[config.mk]
export PLATFORM = ihp-sg13g2
export DESIGN_NAME = regfile_scoreboard
export DESIGN_NICKNAME = d
export VERILOG_FILES = /design/src/rtl/regfile_scoreboard_pkg.sv /design/src/rtl/regfile_read_port.sv /design/src/rtl/regfile_scoreboard.sv
export SDC_FILE = /design/constraint.sdc
export NUM_CORES = 2
export LEC_CHECK = 0
export BUFFER_PORTS_ARGS = -buffer_cell sg13g2_buf_2
export CORE_MARGIN = 35
export CORE_UTILIZATION = 51
export CTS_CLUSTER_DIAMETER = 60
export DETAILED_ROUTE_END_ITERATION = 6
export PLACE_DENSITY = 0.69
export SYNTH_ARGS = -nofsm -noshare
export SYNTH_HDL_FRONTEND = slang
export SYNTH_HIERARCHICAL = 1
export SYNTH_SLANG_ARGS = --single-unit
[constraint.sdc]
create_clock -name clk -period 30.7 [get_ports clk]
set_input_delay 1.535 -clock clk [delete_from_list [all_inputs] [get_ports clk]]
set_output_delay 1.535 -clock clk [all_outputs]
set_load 0.05 [all_outputs]
[src/rtl/regfile_scoreboard_pkg.sv]
// rtl/regfile_scoreboard_pkg.sv - shared constants and reset-pattern helper for the scoreboarded register file
package regfile_scoreboard_pkg;

    localparam int DEF_DATA_W = 32;
    localparam int DEF_ADDR_W = 5;
    localparam int REG_ZERO   = 0;

    // Reset pattern: every register holds its own index (register 0 therefore holds 0).
    function automatic logic [63:0] reg_init(input int unsigned idx);
        return 64'(idx);
    endfunction

endpackage

[src/rtl/regfile_read_port.sv]
// rtl/regfile_read_port.sv - one combinational read port with write bypass and operand-ready logic
module regfile_read_port
    import regfile_scoreboard_pkg::*;
#(
    parameter int DATA_W   = DEF_DATA_W,
    parameter int ADDR_W   = DEF_ADDR_W,
    parameter int BYPASS   = 1,
    parameter int ZERO_REG = 1
) (
    input  logic [ADDR_W-1:0]     addr_i,
    input  logic [DATA_W-1:0]     regs_i [2**ADDR_W],
    input  logic [2**ADDR_W-1:0]  busy_i,
    input  logic                  wr_en_i,
    input  logic [ADDR_W-1:0]     wr_addr_i,
    input  logic [DATA_W-1:0]     wr_data_i,
    output logic [DATA_W-1:0]     data_o,
    output logic                  ready_o
);

    logic zero_idx;
    logic bypass_hit;

    always_comb begin
        zero_idx   = (ZERO_REG != 0) && (addr_i == ADDR_W'(REG_ZERO));
        bypass_hit = (BYPASS != 0) && wr_en_i && (wr_addr_i == addr_i) && !zero_idx;

        // Register 0 is forced rather than trusted from the array when hardwired.
        if (zero_idx) begin
            data_o = '0;
        end else if (bypass_hit) begin
            data_o = wr_data_i;
        end else begin
            data_o = regs_i[addr_i];
        end

        ready_o = zero_idx || bypass_hit || !busy_i[addr_i];
    end

endmodule

[src/rtl/regfile_scoreboard.sv]
// rtl/regfile_scoreboard.sv - multi-read-port register file with per-register busy scoreboard
module regfile_scoreboard
    import regfile_scoreboard_pkg::*;
#(
    parameter int DATA_W   = DEF_DATA_W,
    parameter int ADDR_W   = DEF_ADDR_W,
    parameter int NUM_READ = 2,
    parameter int BYPASS   = 1,
    parameter int ZERO_REG = 1
) (
    input  logic                         clk,
    input  logic                         reset,
    input  logic                         wr_en,
    input  logic [ADDR_W-1:0]            wr_addr,
    input  logic [DATA_W-1:0]            wr_data,
    input  logic                         rsv_en,
    input  logic [ADDR_W-1:0]            rsv_addr,
    output logic                         rsv_stall,
    input  logic [NUM_READ*ADDR_W-1:0]   rd_addr,
    output logic [NUM_READ*DATA_W-1:0]   rd_data,
    output logic [NUM_READ-1:0]          rd_ready
);

    localparam int DEPTH = 2**ADDR_W;

    logic [DATA_W-1:0] regs_q [DEPTH];
    logic [DEPTH-1:0]  busy_q;
    logic [DEPTH-1:0]  busy_d;
    logic              wr_accept;
    logic              rsv_zero;
    logic              rsv_accept;

    always_comb begin
        wr_accept  = wr_en && !((ZERO_REG != 0) && (wr_addr == ADDR_W'(REG_ZERO)));
        rsv_zero   = (ZERO_REG != 0) && (rsv_addr == ADDR_W'(REG_ZERO));
        rsv_stall  = rsv_en && busy_q[rsv_addr] && !(wr_en && (wr_addr == rsv_addr)) && !rsv_zero;
        rsv_accept = rsv_en && !rsv_stall && !rsv_zero;

        // Reservation is applied after the write clear so a same-index pair leaves the bit set.
        busy_d = busy_q;
        if (wr_accept) begin
            busy_d[wr_addr] = 1'b0;
        end
        if (rsv_accept) begin
            busy_d[rsv_addr] = 1'b1;
        end
    end

    always_ff @(posedge clk or posedge reset) begin
        if (reset) begin
            for (int i = 0; i < DEPTH; i++) begin
                regs_q[i] <= DATA_W'(reg_init(i));
            end
            busy_q <= '0;
        end else begin
            if (wr_accept) begin
                regs_q[wr_addr] <= wr_data;
            end
            busy_q <= busy_d;
        end
    end

    for (genvar k = 0; k < NUM_READ; k++) begin : g_rd
        regfile_read_port #(
            .DATA_W   (DATA_W),
            .ADDR_W   (ADDR_W),
            .BYPASS   (BYPASS),
            .ZERO_REG (ZERO_REG)
        ) u_port (
            .addr_i    (rd_addr[k*ADDR_W +: ADDR_W]),
            .regs_i    (regs_q),
            .busy_i    (busy_q),
            .wr_en_i   (wr_en),
            .wr_addr_i (wr_addr),
            .wr_data_i (wr_data),
            .data_o    (rd_data[k*DATA_W +: DATA_W]),
            .ready_o   (rd_ready[k])
        );
    end

endmodule

# Yosys cells after proc, flatten, opt, wreduce, memory -nomap -nowiden
# Cells that the tools add are included.
dict set report totals {
  ff_bits 1056
  inputBits 56
  output_inout_bits 67
  word_cells 107
}
dict set report op_classes {
  magnitude_cmp 10
  eq_ne 3
  muxes 25
  n_bitwise 6
  reduce_logical 30
}
# op count
set op_table {}
lappend op_table {{$bwmux W1024} 1}
lappend op_table {{$mux W32} 11}
lappend op_table {{$bmux W32 S5} 2}
lappend op_table {{$demux W32 S5} 1}
lappend op_table {{$and A32 B32 Y32} 1}
lappend op_table {{$not A32 Y32} 1}
lappend op_table {{$or A32 B32 Y32} 1}
lappend op_table {{$lt A5 B6 Y1 const B} 4}
lappend op_table {{$logic_not A5 Y1} 4}
lappend op_table {{$ge A6 B6 Y1 const B} 3}
lappend op_table {{$not A5 Y6} 3}
lappend op_table {{$bmux W1 S5} 3}
lappend op_table {{$eq A5 B5 Y1} 3}
lappend op_table {{$logic_and A1 B1 Y1} 14}
lappend op_table {{$demux W1 S5} 2}
lappend op_table {{$ge A5 B1 Y1 const B} 2}
lappend op_table {{$logic_not A1 Y1} 8}
lappend op_table {{$lt A6 B1 Y1 const B} 1}
lappend op_table {{$mux W1} 5}
lappend op_table {{$logic_or A1 B1 Y1} 4}

# Depth between registers and ports, before layout
dict set report logic_depth {
  depth_word 9
  mapped_depth 10
  ltp_nobuf 7
}

# Modules after synthesis
# The synthesis kept the hierarchy.
# mod instances cells_each area_each_um2 seq_area_each_um2
set modules_own_cells {}
lappend modules_own_cells {regfile_scoreboard 1 2712 74247.7 50115.5}
lappend modules_own_cells {regfile_read_port 2 1060 16986.4 0.0}

# Least setup slack after synthesis
# No wires, ideal clock.
dict set report synth_path {
  kind {input to output}
  from {in rd_addr[0]}
  to {out rd_data[20]}
  arrival_time_ps 2631
  t_required_ps 29165
  path_slack_ps 26534
  cell_stages 9
  path_buffers 4
  path_cell_list {buf_8 -> buf_16 -> buf_16 -> buf_8 -> mux4_1 -> nor3_1 -> nor4_1 -> o21ai_1 -> o21ai_1}
}
dict set report synth_between {
  elab_chain_cells 6
  elab_cells_between_ends 11
  classes_between {1 x eq/ne; 5 x mux; 1 x bitwise; 4 x reduce/logical}
}
# item line
set synth_rtl {}
lappend synth_rtl {{from (decl)} regfile_scoreboard.sv:19} ;# input logic [NUM_READ*ADDR_W-1:0] rd_addr,
lappend synth_rtl {{$not A5 Y6 (implied by the code)} regfile_read_port.sv:33} ;# data_o = regs_i[addr_i];
lappend synth_rtl {{$bmux W32 S5} regfile_read_port.sv:33}
lappend synth_rtl {{$mux W32 (implied by the code) (2 in series)} regfile_read_port.sv:33}
lappend synth_rtl {{$mux W32} regfile_read_port.sv:30} ;# end else if (bypass_hit) begin
lappend synth_rtl {{$mux W32 *} regfile_read_port.sv:28} ;# if (zero_idx) begin
lappend synth_rtl {{to (decl)} regfile_scoreboard.sv:20} ;# output logic [NUM_READ*DATA_W-1:0] rd_data,
# Every way passes the cells marked *; elsewhere a longest branch is shown, timed or not. The select of a mux whose other input is x is not followed.

# Final worst setup path
dict set report layout_path {
  from {in rd_addr[7]}
  to {out rd_data[43]}
}
# The elaborated chain is that of the path after synthesis.

==> results_dict.tcl <==
set metrics [dict create \
    status "complete, but fails checks" \
    violations "max-fanout violations" \
    setup_violations 0 \
    io_buffers 122 \
    finalCriticalPeriod_ns 6.419 \
    first_pass_iters 6 \
    required_ns 29.17 \
    grt_start_max_net_pins 17 \
    worstMarginPinSlew_ns 1.270 \
    grt_pass1_vias 43134 \
    hpwl_mm 196.9 \
    wire_per_inst_um 48.44 \
    yosysSeqAreaShare 0.4631 \
    gr-total-overflow 0 \
    postCtsHoldBufs 0 \
    drv_fanout 1 \
    die_area_mm2 0.2816 \
    rsz0062_at_grt "false" \
    coreArea_mm2 0.2105 \
    finalWeightedCongestion 0.4986 \
    syn_inst 4832 \
    max_freq_mhz 155.8 \
    final.setup.tns_ns 0 \
    synth_cell_type_count 38 \
    insertion_delay_ns 0.42 \
    ys.flop_type "dfrbpq_1" \
    vias 43652 \
    final_common_cell "dfrbpq_1" \
    vdd_ir_drop_max_mv 1.484 \
    regToRegStartpoint "busy_q[16]$_DFF_PP0_" \
    path_max_fanout 8 \
    start_kind "input port" \
    min-delay-start "regs_q[289]$_DFFE_PP1P_" \
    crit_type "in2out" \
    r2r_slack_ns 29.26 \
    drive_gt1_frac 0.07144 \
    multi_input_area_mm2 0.04935 \
    final_nets 5498 \
    final_util 0.5575 \
    antenna_found_initial 0 \
    fin_area_mm2 0.1174 \
    hold_end "regs_q[289]$_DFFE_PP1P_" \
    cts_tree "built" \
    postPlaceCellArea_mm2 0.1074 \
    ant_nets 0 \
    drt-total-wl_mm 266.5 \
    r2r_end "busy_q[12]$_DFF_PP0_" \
    post_cts_resized 0 \
    tapCellCount 0 \
    seq_area_mm2 0.05012 \
    core.rowCount 121 \
    syn2layout_area_growth_pct 8.446 \
    n_fill_cell 10391 \
    die_h_um 530.7 \
    wl_metal2_mm 124.2 \
    synth_top_area_cell "dfrbpq_1" \
    cts_root_buffer "buf_16" \
    hold-worst-slack_ns 0.2805 \
    period_share 0.2091 \
    synth_top_area_frac 0.4631 \
    cts_made_buffers 191 \
    ys_ff_latch 1023 \
    postCtsSetupBuffers 0 \
    htreeDepth 5 \
    synth_top_cells_by_area "dfrbpq_1, mux2_1, mux4_1" \
    hold_violations 0 \
    diodes 0 \
    synth_warnings 5 \
    dr_wl_metal3_mm 124.8 \
    whs_path_depth 2 \
    power.leakage_nw 6761 \
    clk_pin_slew_ns 0.02 \
    drc 0 \
    metal4RoutedLength_mm 16.64 \
    cellPowerDensity_mw_per_mm2 36.78 \
    drt_iter0_drc 3367 \
    critPathArrivalTime_ns 4.88 \
    hp-class "reg2reg" \
    synth_area_mm2 0.1082 \
    avgSynthCellArea_um2 22.40 \
    end_kind "output port" \
    numClockSinks 1023 \
    finalClockSkew_ns 0.008425 \
    final_cell_mix "dfrbpq_1, mux2_1, buf_1, mux4_1, o21ai_1" \
    drv_slew 0 \
    grt_pass1_wl_mm 377.3 \
    grt_usage 0.1180 \
    clock_path_buffers 4 \
    initial_utilization 0.5141 \
    ios 123 \
    r2r_cells 5 \
    routed_via_density 7.935 \
    drv_cap 0 \
    die_w_um 530.7 \
    maxSlewHeadroom 0.4936 \
]
## state kept, by name, indices dropped and copies added, names as in the netlist
signal / flops
busy_q: 31
regs_q: 992
## stage by stage
step           cells  worst slack, ns  power [mW]
6_report        5501            24.28       4.317
5_1_grt         5501            24.04       4.416
4_1_cts         5501            24.29       4.297
3_5_place_dp    5249            24.30       2.830
3_3_place_gp    5249            24.33       2.814
2_1_floorplan   4897            11.83       2.822
## final cells by class
cell class / instances / share of cell area
multi-input combinational: 3137 / 0.4205
clock buffer: 216 / 0.08255
tie: 66 / 0.004081
timing repair buffer: 930 / 0.05939
sequential: 1023 / 0.4270
inverter: 93 / 0.004375
clock inverter: 36 / 0.002133
## layer usage
layer	track usage	vias to the layer above	share of wire
Metal3	0.1995	1973	0.47
Metal2	0.2724	21443	0.47
Metal1	-	20153	-
Metal4	0.006237	83	0.062
Metal5	0.0006576	-	0.0031
## logic make-up after synthesis
kind of cell,Yosys count,share of synthesized area
mux,1395,0.3060
flops,1023,0.4631
simple gates,1013,0.08224
compound gates,714,0.06571
buf+inv,671,0.08089
xor+xnor,15,0.002012
other cells,1,0.00006706
## critical path, cell delays in order
cell,delay (ns)
buf_2,0.16
buf_1,0.25
buf_1,0.25
buf_1,0.28
buf_1,0.33
buf_1,0.34
buf_1,0.35
buf_1,0.27
buf_1,0.24
mux4_1,0.20
nand2b_1,0.07
o21ai_1,0.08
a22oi_1,0.11
nand4_1,0.17
nand2_1,0.07
buf_2,0.15
## where the power goes
| part | switching (mW) | internal, mW | total (mW) |
|---|---|---|---|
| registers | 0.133 | 2.14 | 2.28 |
| logic | 0.245 | 0.309 | 0.554 |
| clock network | 0.462 | 1.02 | 1.48 |
| total | 0.841 | 3.47 | 4.32 |
## Yosys cell counts, types with 83 or more instances
| master | n |
|---|---|
| o21ai_1 | 389 |
| a22oi_1 | 225 |
| buf_8 | 106 |
| mux2_1 | 1004 |
| buf_2 | 100 |
| mux4_1 | 391 |
| buf_1 | 163 |
| nand2_1 | 370 |
| inv_1 | 89 |
| nand2b_1 | 278 |
| nand3_1 | 90 |
| dfrbpq_1 | 1023 |
| buf_4 | 189 |
| nand4_1 | 83 |
## worst max path at each step
stage	start	endpoint	slack (ns)	cells after the start
final	rd_addr[7]	rd_data[43]	24.28	16
after global routing	rd_addr[0]	rd_data[13]	24.04	18
after CTS	rd_addr[0]	rd_data[13]	24.29	18
after detailed placement	rd_addr[0]	rd_data[13]	24.30	18
after global placement	rd_addr[0]	rd_data[13]	24.33	18
after floorplan	reset	busy_q[10]$_DFF_PP0_	11.83	1
(Power assumes the default switching activity.)
